### config.mk
export PLATFORM = asap7
export DESIGN_NAME = pipeline_hazard_controller
export DESIGN_NICKNAME = d
export VERILOG_FILES = /design/src/rtl/pipeline_hazard_controller.sv
export SDC_FILE = /design/constraint.sdc
export NUM_CORES = 1
export LEC_CHECK = 0
export ABC_AREA = 1
export BUFFER_PORTS_ARGS = -buffer_cell BUFx2_ASAP7_75t_R
export CORE_ASPECT_RATIO = 1.75
export CORE_UTILIZATION = 40
export CORNER = BC
export DETAILED_ROUTE_END_ITERATION = 6
export PLACE_DENSITY_LB_ADDON = 0.05
export SYNTH_ARGS = -nofsm -noshare
export SYNTH_HDL_FRONTEND = slang
export SYNTH_SLANG_ARGS = --single-unit
export TNS_END_PERCENT = 10
### constraint.sdc
# times in ps, capacitances in fF
create_clock -name clk -period 430 [get_ports clk]
set_input_delay 86 -clock clk [delete_from_list [all_inputs] [get_ports clk]]
set_output_delay 86 -clock clk [all_outputs]
set_load 2 [all_outputs]
### src/rtl/pipeline_hazard_controller.sv
// Hazard controller for a 5-stage pipeline: stall/flush arbitration, halt drain
// sequencing and saturating stall/flush performance counters.
module pipeline_hazard_controller #(
    parameter int DRAIN_CYCLES = 3
) (
    input  logic        clk,
    input  logic        reset,
    input  logic [1:0]  rs_ID,
    input  logic [1:0]  rt_ID,
    input  logic        use_rs_ID,
    input  logic        use_rt_ID,
    input  logic [1:0]  write_reg_addr_EX,
    input  logic        RegWrite_EX,
    input  logic        d_readM_EX,
    input  logic        mispredict_EX,
    input  logic        jump_redirect_ID,
    input  logic        is_halted_ID,
    input  logic        i_ready,
    input  logic        d_access_MEM,
    input  logic        d_ready,
    output logic        pc_write,
    output logic        stall_IF_ID,
    output logic        stall_ID_EX,
    output logic        stall_EX_MEM,
    output logic        flush_IF_ID,
    output logic        flush_ID_EX,
    output logic        flush_EX_MEM,
    output logic        halted,
    output logic [15:0] stall_count,
    output logic [15:0] flush_count
);

    // state  | meaning
    // RUN    | normal issue, hazards arbitrated by priority
    // DRAIN  | halt travelling ID->WB, fetch squashed
    // HALTED | pipeline frozen until reset
    typedef enum logic [1:0] {RUN, DRAIN, HALTED} state_t;

    state_t      state_q, state_d;
    logic [1:0]  cnt_q, cnt_d;
    logic [15:0] stall_count_q, stall_count_d;
    logic [15:0] flush_count_q, flush_count_d;

    logic mem_wait, load_use;
    logic s_if, s_id, s_ex, f_if, f_id, f_ex;

    assign mem_wait = d_access_MEM & ~d_ready;
    assign load_use = d_readM_EX & RegWrite_EX &
                      ((use_rs_ID & (rs_ID == write_reg_addr_EX)) |
                       (use_rt_ID & (rt_ID == write_reg_addr_EX)));

    always_comb begin
        state_d  = state_q;
        cnt_d    = cnt_q;
        pc_write = 1'b1;
        s_if     = 1'b0;
        s_id     = 1'b0;
        s_ex     = 1'b0;
        f_if     = 1'b0;
        f_id     = 1'b0;
        f_ex     = 1'b0;
        halted   = 1'b0;
        if (reset) begin
            pc_write = 1'b0;
            f_if     = 1'b1;
            f_id     = 1'b1;
            f_ex     = 1'b1;
        end else begin
            unique case (state_q)
                RUN: begin
                    if (mem_wait) begin
                        pc_write = 1'b0;
                        s_if = 1'b1; s_id = 1'b1; s_ex = 1'b1;
                    end else if (mispredict_EX) begin
                        f_if = 1'b1; f_id = 1'b1;
                    end else if (load_use) begin
                        pc_write = 1'b0;
                        s_if = 1'b1; f_id = 1'b1;
                    end else if (jump_redirect_ID) begin
                        f_if = 1'b1;
                    end else if (!i_ready) begin
                        pc_write = 1'b0;
                        f_if = 1'b1;
                    end else if (is_halted_ID) begin
                        state_d = DRAIN;
                        cnt_d   = 2'(DRAIN_CYCLES - 1);
                    end
                end
                DRAIN: begin
                    if (mem_wait) begin
                        pc_write = 1'b0;
                        s_if = 1'b1; s_id = 1'b1; s_ex = 1'b1;
                    end else if (mispredict_EX) begin
                        // halt was fetched down the wrong path
                        f_if    = 1'b1; f_id = 1'b1;
                        state_d = RUN;
                    end else begin
                        pc_write = 1'b0;
                        f_if     = 1'b1;
                        if (cnt_q == 2'd0) state_d = HALTED;
                        else               cnt_d   = cnt_q - 2'd1;
                    end
                end
                HALTED: begin
                    pc_write = 1'b0;
                    s_if = 1'b1; s_id = 1'b1; s_ex = 1'b1;
                    halted = 1'b1;
                end
                default: state_d = RUN;
            endcase
        end
    end

    // a flush on a register always overrides a hold on the same register
    assign stall_IF_ID  = s_if & ~f_if;
    assign stall_ID_EX  = s_id & ~f_id;
    assign stall_EX_MEM = s_ex & ~f_ex;
    assign flush_IF_ID  = f_if;
    assign flush_ID_EX  = f_id;
    assign flush_EX_MEM = f_ex;

    always_comb begin
        stall_count_d = stall_count_q;
        flush_count_d = flush_count_q;
        if (!pc_write && state_q != HALTED && stall_count_q != 16'hFFFF)
            stall_count_d = stall_count_q + 16'd1;
        if ((f_if | f_id | f_ex) && flush_count_q != 16'hFFFF)
            flush_count_d = flush_count_q + 16'd1;
    end

    always_ff @(posedge clk) begin
        if (reset) begin
            state_q       <= RUN;
            cnt_q         <= 2'd0;
            stall_count_q <= 16'd0;
            flush_count_q <= 16'd0;
        end else begin
            state_q       <= state_d;
            cnt_q         <= cnt_d;
            stall_count_q <= stall_count_d;
            flush_count_q <= flush_count_d;
        end
    end

    assign stall_count = stall_count_q;
    assign flush_count = flush_count_q;

endmodule
==> metrics.log, run 1 <==
INFO  metric report.final.hold_viol_count = 0
INFO  metric cts-htree-levels = 2
INFO  metric stdcell_area = approximately 48 µm²
INFO  metric drc_errors = 0
INFO  metric fp.dieArea = about 150 µm²
INFO  metric routed_wl = roughly 740 µm
INFO  metric critPathRequiredTime = 344 ps
INFO  metric path_clk_slew = 17 ps
INFO  metric cts_buffers = 5
INFO  metric cts_setup_buffers = 0
INFO  metric area_fraction_in_compound_gates_after_synthesis = 0.244
INFO  metric finalSetupTns = 0 ps
INFO  metric cts.repair.resized = 0
INFO  metric status = completed
INFO  metric global_route.overflow_total = 0
INFO  metric layout-drive-gt1-share = 0.306
INFO  metric synth_area_leaders = DFFHQNx1_ASAP7_75t_R 26%, AOI21x1_ASAP7_75t_R 11%, NAND3x1_ASAP7_75t_R 9.0%, XOR2x2_ASAP7_75t_R 7.4%, NOR2x1_ASAP7_75t_R 6.6%
INFO  metric power_density = between 5000 and 6000 nW/µm²
INFO  metric cts_tree = built
INFO  metric critical_path.startpoint = mispredict_EX
INFO  metric whs = ~36 ps
INFO  metric drt_pass1_iterations = 4
INFO  metric leakage = about 29 nW
INFO  metric synth.cell_area = around 41 µm²
INFO  metric last_weighted_congestion_value_of_the_routability_driven_placer = 0.532
INFO  metric maximum_number_of_pins_on_one_net_before_global_route_repair = 33
INFO  metric synth_fp_nets = between 300 and 400
INFO  metric clock_tree.buffer_depth = 2
INFO  metric ff2ff_path_depth = 9
INFO  metric num_antenna_cells = 0
INFO  metric hold_path_startpoint = flush_count[15]
INFO  metric synth-adder-area-share = 0
INFO  metric finalMaxSlewViolations = 0
INFO  metric max-vdd-ir-drop = 1.58 mV
INFO  metric critical_path.top_delay_family = buffers and inverters
INFO  metric setup_violations = 0
INFO  metric port_buffers = 57
INFO  metric hold_end = flush_count[15]
INFO  metric timing.fmax = ~3.2 GHz
INFO  metric setup_ws = 116 ps
INFO  metric ys_seq_area_frac = 0.255
INFO  metric top_level_ports = 58
INFO  metric yosys.area_share.simple = 0.318
INFO  metric worst_ep_arrival_time = 228 ps
INFO  metric timing.hold.worst_path_depth = 1
INFO  metric die-height = 15.4 µm
INFO  metric grt-busiest-layer = M3
INFO  metric cts_num_sinks = 36
INFO  metric max-slew-margin-rel = 0.638
INFO  metric clk_root_buffer_cell = BUFx4_ASAP7_75t_R
INFO  metric synth_xor_area_frac = 0.0897
INFO  metric drt_first_iter_violations = 25
INFO  metric slowest_delay = 29 ps
INFO  metric yosys.area.top_type = DFFHQNx1_ASAP7_75t_R
INFO  metric crit_path_start_kind = input pin
INFO  metric cp_cell_sequence = BUFx2, INVx1, AND3x1, NOR2x1, INVx1, AOI21x1, OAI21x1, NAND2x1, BUFx2
INFO  metric reg2reg_setup_slack = 133 ps
INFO  metric setup.worst_path.class = input pin to output port
INFO  metric r2r-start = flush_count[0]
INFO  metric min-delay-path-class = flop to flop
INFO  metric rsz0062_at_grt = false
INFO  metric synth_top_cell_area_share = 0.255
INFO  metric yosys_register_bits = 36
INFO  metric maxCapViolCount = 0
INFO  metric post-route-min-period = roughly 310 ps
INFO  metric groute.usage.overall = 0.0657
INFO  metric detail_route.vias_per_cell = about 5.6
INFO  metric detailed_place.area = between 40 and 50 µm²
INFO  metric yosysWarningCount = 1
INFO  metric gr-usage-m4 = 0.0221
INFO  metric vias = 2725
INFO  metric netlist_instances = roughly 340
INFO  metric slew_at_the_pin_closest_to_its_max_slew_limit = 116 ps
INFO  metric slowest_stage = AND3x1_ASAP7_75t_R
INFO  metric critical_path.reg2reg.endpoint = flush_count[1]
INFO  metric ant_nets = 0
INFO  metric synthesis.area_per_instance = 0.123 µm²
INFO  metric skew = 2.66 ps
INFO  metric row_count = approximately 50
INFO  metric routedWlPerCell = approximately 1.5 µm
INFO  metric global_route_wire_length_before_repair = 1.25 mm
INFO  metric cp_max_fo = 6
INFO  metric design.core.area = roughly 100 µm²
INFO  metric synth.distinct_cells = 26
INFO  metric post_detail_place_hpwl = just under 600 µm
INFO  metric hold_buffers = 0
INFO  metric grtUsagem2 = 0.119
INFO  metric effective_utilization_at_floorplan = 0.408
INFO  metric final_net_count = ~400
INFO  metric worst_skew_pair_later_pin_latency = 41 ps
INFO  metric total_power = between 0.2 and 0.3 mW
INFO  metric largest_family_of_logic_cells_by_synthesized_area = simple AND/OR/NAND/NOR gates
INFO  metric final_min_period_over_clock_period = 0.730
INFO  metric use_m3 = 0.147
INFO  metric dp_worst_setup_slack = approximately 110 ps
INFO  metric grt_pass1_vias = 2861
INFO  metric area_growth_syn_to_layout = 16.0%
INFO  metric endpoint_kind = output port
INFO  metric floorplan.die.width = about 9.7 µm
INFO  metric timing.critical_path.buf_inv = 4
## cells in the mapped netlist
cell                   n
AND2x2_ASAP7_75t_R     7
AND3x1_ASAP7_75t_R     8
AND5x1_ASAP7_75t_R     1
AO21x1_ASAP7_75t_R    21
AOI21x1_ASAP7_75t_R   40
BUFx2_ASAP7_75t_R      9
BUFx3_ASAP7_75t_R      6
BUFx4f_ASAP7_75t_R     1
BUFx6f_ASAP7_75t_R     2
DFFHQNx1_ASAP7_75t_R  36
INVx1_ASAP7_75t_R     50
INVx2_ASAP7_75t_R      1
NAND2x1_ASAP7_75t_R   30
NAND2x2_ASAP7_75t_R    3
NAND3x1_ASAP7_75t_R   23
NAND3x2_ASAP7_75t_R    1
NOR2x1_ASAP7_75t_R    31
NOR2x2_ASAP7_75t_R     4
NOR3x1_ASAP7_75t_R     4
NOR3x2_ASAP7_75t_R     2
OA211x2_ASAP7_75t_R    1
OA21x2_ASAP7_75t_R     7
OAI21x1_ASAP7_75t_R   23
OR2x2_ASAP7_75t_R      1
XNOR2x2_ASAP7_75t_R    4
XOR2x2_ASAP7_75t_R    19
## per-stage QoR
step           instances  utilization
2_1_floorplan        335            -
3_3_place_gp         476        0.465
3_5_place_dp         476        0.465
4_1_cts              483        0.474
5_1_grt              483        0.474
6_report             483        0.474
## layer usage
| layer | part of all wire | wire length (µm) |
|---|---|---|
| M6 | 0 | 0 |
| M5 | 0.051 | 38 |
| M2 | 0.34 | 251 |
| M3 | 0.56 | 413 |
| M4 | 0.051 | 38 |
| M7 | 0 | 0 |
## worst reg2reg max path: cells and delay by family, from the launching register on
kind	cells	stage delay, ps
and+or+nand+nor	7	175
buffers and inverters	1	41
DFF	1	60
AOI/OAI and AO/OA	1	10
## final cells by class
cell class	count	area (µm²)
timing repair buffer	61	4.51
fill	617	53.0
inverter	51	2.25
tap	98	2.86
clock buffer	7	0.816
multi-input combinational	230	26.8
sequential	36	10.5
## report_power, final
| group | leakage [nW] | switching (mW) | total (mW) | internal (mW) |
|---|---|---|---|---|
| sequential | 5.92 | 0.00489 | 0.135 | 0.130 |
| clock | 0.652 | 0.0430 | 0.0895 | 0.0465 |
| combinational | 22.3 | 0.0313 | 0.0528 | 0.0215 |
| total | 28.9 | 0.0792 | 0.277 | 0.198 |
## registers in the layout, summed over array words and instances (netlist names)
register / count
flush_count: 16
state_q: 2
stall_count: 16
cnt_q: 2
## kinds of logic after synthesis
| family | count (synthesis) |
|---|---|
| buffers and inverters | 69 |
| XOR/XNOR | 23 |
| AND/OR/NAND/NOR | 115 |
| AO/OA/AOI/OAI | 92 |
| flip-flops | 36 |
## how the worst max path moves through the flow
stage	end	slack, ps	depth (start not counted)
floorplan	flush_IF_ID	141	8
global placement	flush_IF_ID	114	9
detailed placement	flush_IF_ID	114	9
CTS	flush_IF_ID	114	9
global route	flush_IF_ID	108	9
finish	flush_IF_ID	116	9
## cell usage in the layout (no fill, tap or decap)
cell / instances
INVx1_ASAP7_75t_R: 50
NOR2x1_ASAP7_75t_R: 31
AOI21x1_ASAP7_75t_R: 40
NOR3x1_ASAP7_75t_R: 4
OAI21x1_ASAP7_75t_R: 23
OA21x2_ASAP7_75t_R: 7
NOR3x2_ASAP7_75t_R: 2
OA211x2_ASAP7_75t_R: 1
INVx2_ASAP7_75t_R: 1
BUFx3_ASAP7_75t_R: 4
DFFHQNx1_ASAP7_75t_R: 36
BUFx4_ASAP7_75t_R: 5
XNOR2x2_ASAP7_75t_R: 4
AND5x1_ASAP7_75t_R: 1
BUFx2_ASAP7_75t_R: 58
NAND3x2_ASAP7_75t_R: 1
AND2x2_ASAP7_75t_R: 7
NAND3x1_ASAP7_75t_R: 23
NOR2x2_ASAP7_75t_R: 4
OR2x2_ASAP7_75t_R: 1
NAND2x2_ASAP7_75t_R: 3
AND3x1_ASAP7_75t_R: 8
BUFx12_ASAP7_75t_R: 1
XOR2x2_ASAP7_75t_R: 19
AO21x1_ASAP7_75t_R: 21
NAND2x1_ASAP7_75t_R: 30
(Power assumes the default switching activity.)
==> run 2: changes to the inputs <==
==> constraint.sdc (replaced) <==
# times in ps, capacitances in fF
create_clock -name clk -period 310 [get_ports clk]
set_input_delay 62 -clock clk [delete_from_list [all_inputs] [get_ports clk]]
set_output_delay 62 -clock clk [all_outputs]
set_load 2 [all_outputs]
==> metrics.log, run 2 (same netlist as run 1, synthesis figures left out) <==
INFO  metric dp_worst_setup_slack = 41.4 ps
INFO  metric timing.hold.worst_path_depth = 1
INFO  metric gr-usage-m4 = 0.0230
INFO  metric post-route-min-period = ~270 ps
INFO  metric max-slew-margin-rel = 0.760
INFO  metric grt-busiest-layer = M3
INFO  metric final_min_period_over_clock_period = 0.873
INFO  metric drt_first_iter_violations = 33
INFO  metric timing.fmax = between 3 and 4 GHz
INFO  metric path_clk_slew = around 17 ps
INFO  metric worst_ep_arrival_time = between 200 and 300 ps
INFO  metric leakage = 29.3 nW
INFO  metric fp.dieArea = 149 µm²
INFO  metric maximum_number_of_pins_on_one_net_before_global_route_repair = 33
INFO  metric cts_num_sinks = 36
INFO  metric clk_root_buffer_cell = BUFx4_ASAP7_75t_R
INFO  metric num_antenna_cells = 0
INFO  metric layout-drive-gt1-share = 0.310
INFO  metric last_weighted_congestion_value_of_the_routability_driven_placer = around 0.53
INFO  metric die-height = roughly 15 µm
INFO  metric row_count = slightly below 50
INFO  metric endpoint_kind = flop
INFO  metric slowest_stage = DFFHQNx1_ASAP7_75t_R
INFO  metric cts_buffers = 5
INFO  metric power_density = roughly 8000 nW/µm²
INFO  metric min-delay-path-class = flop to flop
INFO  metric worst_skew_pair_later_pin_latency = just over 40 ps
INFO  metric detail_route.vias_per_cell = between 5 and 6
INFO  metric routed_wl = around 760 µm
INFO  metric cp_cell_sequence = NOR2x2, NAND2x2, NOR3x1, NAND3x1, NOR2x1, NAND3x1, NOR2x2, NOR2x2, NAND2x1, AOI21x1
INFO  metric cts.repair.resized = 0
INFO  metric top_level_ports = 58
INFO  metric ff2ff_path_depth = 10
INFO  metric floorplan.die.width = roughly 9.7 µm
INFO  metric final_net_count = between 400 and 500
INFO  metric mostFrequentLayoutCell = BUFx2_ASAP7_75t_R
INFO  metric rsz0062_at_grt = false
INFO  metric clock_tree.buffer_depth = 2
INFO  metric maxCapViolCount = 0
INFO  metric use_m3 = 0.151
INFO  metric global_route_wire_length_before_repair = approximately 1.3 mm
INFO  metric hold_buffers = 0
INFO  metric cts-htree-levels = 2
INFO  metric status = completed
INFO  metric cp_max_fo = 14
INFO  metric final.fill_count = 579
INFO  metric vias = approximately 2800
INFO  metric cts_setup_buffers = 0
INFO  metric post_detail_place_hpwl = 600 µm
INFO  metric setup_violations = 0
INFO  metric setup.worst_path.class = flop to flop
INFO  metric drt_pass1_iterations = 3
INFO  metric crit_path_start_kind = flop
INFO  metric routedWlPerCell = between 1.5 and 2 µm
INFO  metric design.core.area = 101 µm²
INFO  metric setup_ws = slightly below 40 ps
INFO  metric drc_errors = 0
INFO  metric port_buffers = 57
INFO  metric groute.usage.overall = 0.0659
INFO  metric skew = approximately 2.2 ps
INFO  metric ant_nets = 0
INFO  metric critPathRequiredTime = around 340 ps
INFO  metric effective_utilization_at_floorplan = 0.408
INFO  metric area_growth_syn_to_layout = 16.7%
INFO  metric slew_at_the_pin_closest_to_its_max_slew_limit = about 77 ps
INFO  metric grt_pass1_vias = roughly 2900
INFO  metric report.final.hold_viol_count = 0
INFO  metric finalSetupTns = 0 ps
INFO  metric path_common_cell = NOR2x2_ASAP7_75t_R
INFO  metric cts_tree = built
INFO  metric max-vdd-ir-drop = ~2.3 mV
INFO  metric grtUsagem2 = 0.117
INFO  metric global_route.overflow_total = 0
INFO  metric finalCoreUtilization = 0.476
INFO  metric slowest_delay = 53 ps
INFO  metric most-common-layout-cells = 58 x BUFx2_ASAP7_75t_R, 50 x INVx1_ASAP7_75t_R, 40 x AOI21x1_ASAP7_75t_R
INFO  metric finalMaxSlewViolations = 0
-- run 2: worst max-delay path: cells and delay by family, from the launching register on --
kind,cells,cell delay [ps]
AND/OR/NAND/NOR,9,187
flip-flops,1,53
AO/OA/AOI/OAI,1,11
-- run 2: worst paths after layout --
path	slack (ps)	to	from
min	36	flush_count[15]	flush_count[15]
min reg2reg	36	flush_count[15]	flush_count[15]
max reg2reg	40	stall_count[1]	stall_count[0]
max	40	stall_count[1]	stall_count[0]
-- run 2: layout make-up --
| type | instances | area, µm² | share of cell area |
|---|---|---|---|
| repair buffers | 63 | 4.80 | 0.0999 |
| inverters | 51 | 2.25 | 0.0468 |
| flip-flops and latches | 36 | 10.5 | 0.219 |
| clock buffers | 7 | 0.816 | 0.0170 |
| multi-input cells | 230 | 26.8 | 0.558 |
| well taps | 98 | 2.86 | 0.0595 |
-- run 2: routing by layer --
layer | wire length, µm | part of all wire
M2 | 257 | 0.34
M4 | 41 | 0.054
M6 | 0 | 0
M5 | 35 | 0.046
M7 | 0 | 0
M3 | 425 | 0.56
-- run 2: power breakdown --
| part | total (mW) | leakage (nW) | internal [mW] | switching, mW |
|---|---|---|---|---|
| logic | 0.0741 | 22.8 | 0.0302 | 0.0438 |
| clock network | 0.125 | 0.652 | 0.0645 | 0.0604 |
| registers | 0.187 | 5.92 | 0.180 | 0.00681 |
-- run 2: stage by stage --
step                cell area (µm²)  std cells  hold WS [ps]  power, mW
global placement               47.2        478          36.2      0.268
finish                         48.0        485          36.3      0.386
global route                   48.0        485          37.2      0.397
detailed placement             47.2        478          36.4      0.268
floorplan                      41.1        335          35.3      0.254
CTS                            48.0        485          36.6      0.390
==> run 3: changes to the inputs <==
==> constraint.sdc (replaced) <==
# times in ps, capacitances in fF
create_clock -name clk -period 310 [get_ports clk]
set_input_delay 15.5 -clock clk [delete_from_list [all_inputs] [get_ports clk]]
set_output_delay 15.5 -clock clk [all_outputs]
set_load 2 [all_outputs]
==> metrics.log, run 3 (same netlist as run 1, synthesis figures left out) <==
INFO  metric crit_path_start_kind = flop
INFO  metric comb_power_share = 0.189
INFO  metric leakage = a little under 30 nW
INFO  metric layout-drive-gt1-share = 0.312
INFO  metric effective_utilization_at_floorplan = 0.408
INFO  metric design.core.area = 101 µm²
INFO  metric maxCapViolCount = 0
INFO  metric routed-wl-m3 = 449 µm
INFO  metric maximum_number_of_pins_on_one_net_before_global_route_repair = 30
INFO  metric non_filler_cells_in_the_finished_layout = 486
INFO  metric m4_wirelength = between 40 and 50 µm
INFO  metric clk_root_buffer_cell = BUFx4_ASAP7_75t_R
INFO  metric post-place-cells = about 480
INFO  metric cp_cell_sequence = NOR3x2, NAND3x2, NOR3x2, NAND2x2, NOR2x2, NAND3x1, BUFx3, NAND3x1, AOI21x1
INFO  metric drt_pass1_iterations = 3
INFO  metric port_buffers = between 50 and 60
INFO  metric slowest_delay = 60 ps
INFO  metric skew = approximately 2.5 ps
INFO  metric status = completed
INFO  metric report.final.hold_viol_count = 0
INFO  metric finalMaxSlewViolations = 0
INFO  metric worst_ep_arrival_time = 285 ps
INFO  metric finalSetupTns = 0 ps
INFO  metric drc_errors = 0
INFO  metric critPathRequiredTime = between 300 and 400 ps
INFO  metric detail_route.vias_per_cell = ~5.7
INFO  metric cts-htree-levels = 2
INFO  metric total_switching_power = around 0.12 mW
INFO  metric routed_wl = 785 µm
INFO  metric die-height = about 15 µm
INFO  metric p_seq_frac = 0.476
INFO  metric timing.fmax = 3.94 GHz
INFO  metric path_clk_slew = around 18 ps
INFO  metric timing.critical_path.buf_inv = 1
INFO  metric global_route.overflow_total = 0
INFO  metric min-delay-path-class = input pin to flop
INFO  metric max-slew-margin-rel = 0.681
INFO  metric global_route_wire_length_before_repair = ~1.3 mm
INFO  metric vias = between 2000 and 3000
INFO  metric endpoint_kind = flop
INFO  metric sw_frac_of_total = 0.295
INFO  metric clk_network_pwr_share = 0.335
INFO  metric ff2ff_path_depth = 9
INFO  metric floorplan.die.width = 9.66 µm
INFO  metric cts_num_sinks = 36
INFO  metric area_growth_syn_to_layout = 16.7%
INFO  metric setup_violations = 0
INFO  metric r2r-start = flush_count[0]
INFO  metric top_level_ports = slightly below 60
INFO  metric critical_path.reg2reg.endpoint = flush_count[1]
INFO  metric max-vdd-ir-drop = 2.12 mV
INFO  metric slew_at_the_pin_closest_to_its_max_slew_limit = 102 ps
INFO  metric drt_first_iter_violations = 53
INFO  metric wire_length_on_m2 = about 260 µm
INFO  metric timing.hold.worst_path_depth = 3
INFO  metric reg2reg_setup_slack = approximately 56 ps
INFO  metric final_net_count = ~400
INFO  metric post-route-min-period = roughly 250 ps
INFO  metric cts_tree = built
INFO  metric row_count = a little under 50
INFO  metric last_weighted_congestion_value_of_the_routability_driven_placer = 0.546
INFO  metric worst_skew_pair_later_pin_latency = 42 ps
INFO  metric post_detail_place_hpwl = slightly above 600 µm
INFO  metric final.fill_count = 573
INFO  metric routedWlPerCell = 1.62 µm
INFO  metric fp.dieArea = approximately 150 µm²
INFO  metric rsz0062_at_grt = false
INFO  metric groute.usage.overall = 0.0686
INFO  metric slowest_stage = DFFHQNx1_ASAP7_75t_R
INFO  metric num_antenna_cells = 0
INFO  metric power_report.internal_total = 0.276 mW
INFO  metric critical_path.top_delay_family = simple AND/OR/NAND/NOR gates
INFO  metric most-common-layout-cells = 59 x BUFx2_ASAP7_75t_R, 50 x INVx1_ASAP7_75t_R, 40 x AOI21x1_ASAP7_75t_R
INFO  metric cts_buffers = 5
INFO  metric final_min_period_over_clock_period = 0.819
INFO  metric ant_nets = 0
INFO  metric grt_pass1_vias = between 2000 and 3000
INFO  metric power_density = a little over 8000 nW/µm²
INFO  metric crit_end = flush_count[1]
INFO  metric cp_max_fo = 29
INFO  metric setup.worst_path.class = flop to flop
INFO  metric critical_path_cell_count = 9
INFO  metric critical_path.startpoint = flush_count[0]
INFO  metric total_power = slightly below 0.4 mW
INFO  metric clock_tree.buffer_depth = 2
INFO  metric mostFrequentLayoutCell = BUFx2_ASAP7_75t_R
run 3: cell types whose count changed in the layout (fill, tap and decap cells not counted), sizes merged:
cell,change
INV,+1
run 3: worst min-delay path by stage:
| stage | from | endpoint | slack (ps) |
|---|---|---|---|
| after floorplan | flush_count[15] | flush_count[15] | 35 |
| after global placement | flush_count[15] | flush_count[15] | 36 |
| after detailed placement | flush_count[15] | flush_count[15] | 37 |
| after CTS | reset | stall_count[12] | 3 |
| after global routing | reset | stall_count[12] | 4 |
| final | reset | stall_count[12] | 4 |
run 3: worst register-to-register path: stages (launching register included):
cell and delay (ps):
DFFHQNx1_ASAP7_75t_R 60, NOR3x2_ASAP7_75t_R 24, NAND3x2_ASAP7_75t_R 21, NOR3x2_ASAP7_75t_R 18, NAND2x2_ASAP7_75t_R 19, NOR2x2_ASAP7_75t_R 16, NAND3x1_ASAP7_75t_R 12, BUFx3_ASAP7_75t_R 40
NAND3x1_ASAP7_75t_R 24, AOI21x1_ASAP7_75t_R 9
run 3: repair_timing:
action / CTS / global route
hold endpoints to repair: 4 / 0
gates resized for setup: 0 / 0
hold buffers: 1 / 0
setup buffers: 0 / 0
run 3: layout make-up:
class | count | area (µm²) | area share
clock inverters | 1 | 0.0729 | 0.00152
well taps | 98 | 2.86 | 0.0595
multi-input cells | 230 | 26.8 | 0.558
inverters | 51 | 2.25 | 0.0468
repair buffers | 63 | 4.72 | 0.0984
clock buffers | 7 | 0.816 | 0.0170
flip-flops and latches | 36 | 10.5 | 0.219
run 3: metrics by stage:
step,hold slack [ps],instance area [µm²],utilization,setup slack [ps]
after floorplan,35.3,41.1,-,78.8
after global placement,36.3,47.0,0.467,57.0
after detailed placement,36.7,47.0,0.467,54.3
after CTS,2.79,48.0,0.476,58.8
after global routing,4.12,48.0,0.476,46.1
final,4.01,48.0,0.476,56.3
run 3: power groups by stage:
stage                     combinational, mW  sequential [mW]  clock, mW
after global placement               0.0746            0.193          0
after CTS                            0.0752            0.187      0.134
after global routing                 0.0779            0.187      0.139
final                                0.0743            0.186      0.131
after detailed placement             0.0748            0.193          0
after floorplan                      0.0630            0.191          0
run 3: layer usage:
metal  vias up  global-route usage  part of all wire
M1        1170                   -                 -
M2        1490               0.119              0.33
M3          91               0.161              0.57
M4          39              0.0233             0.059
M5           0              0.0249             0.042
M6           0                   0                 0
M7           -                   0                 0
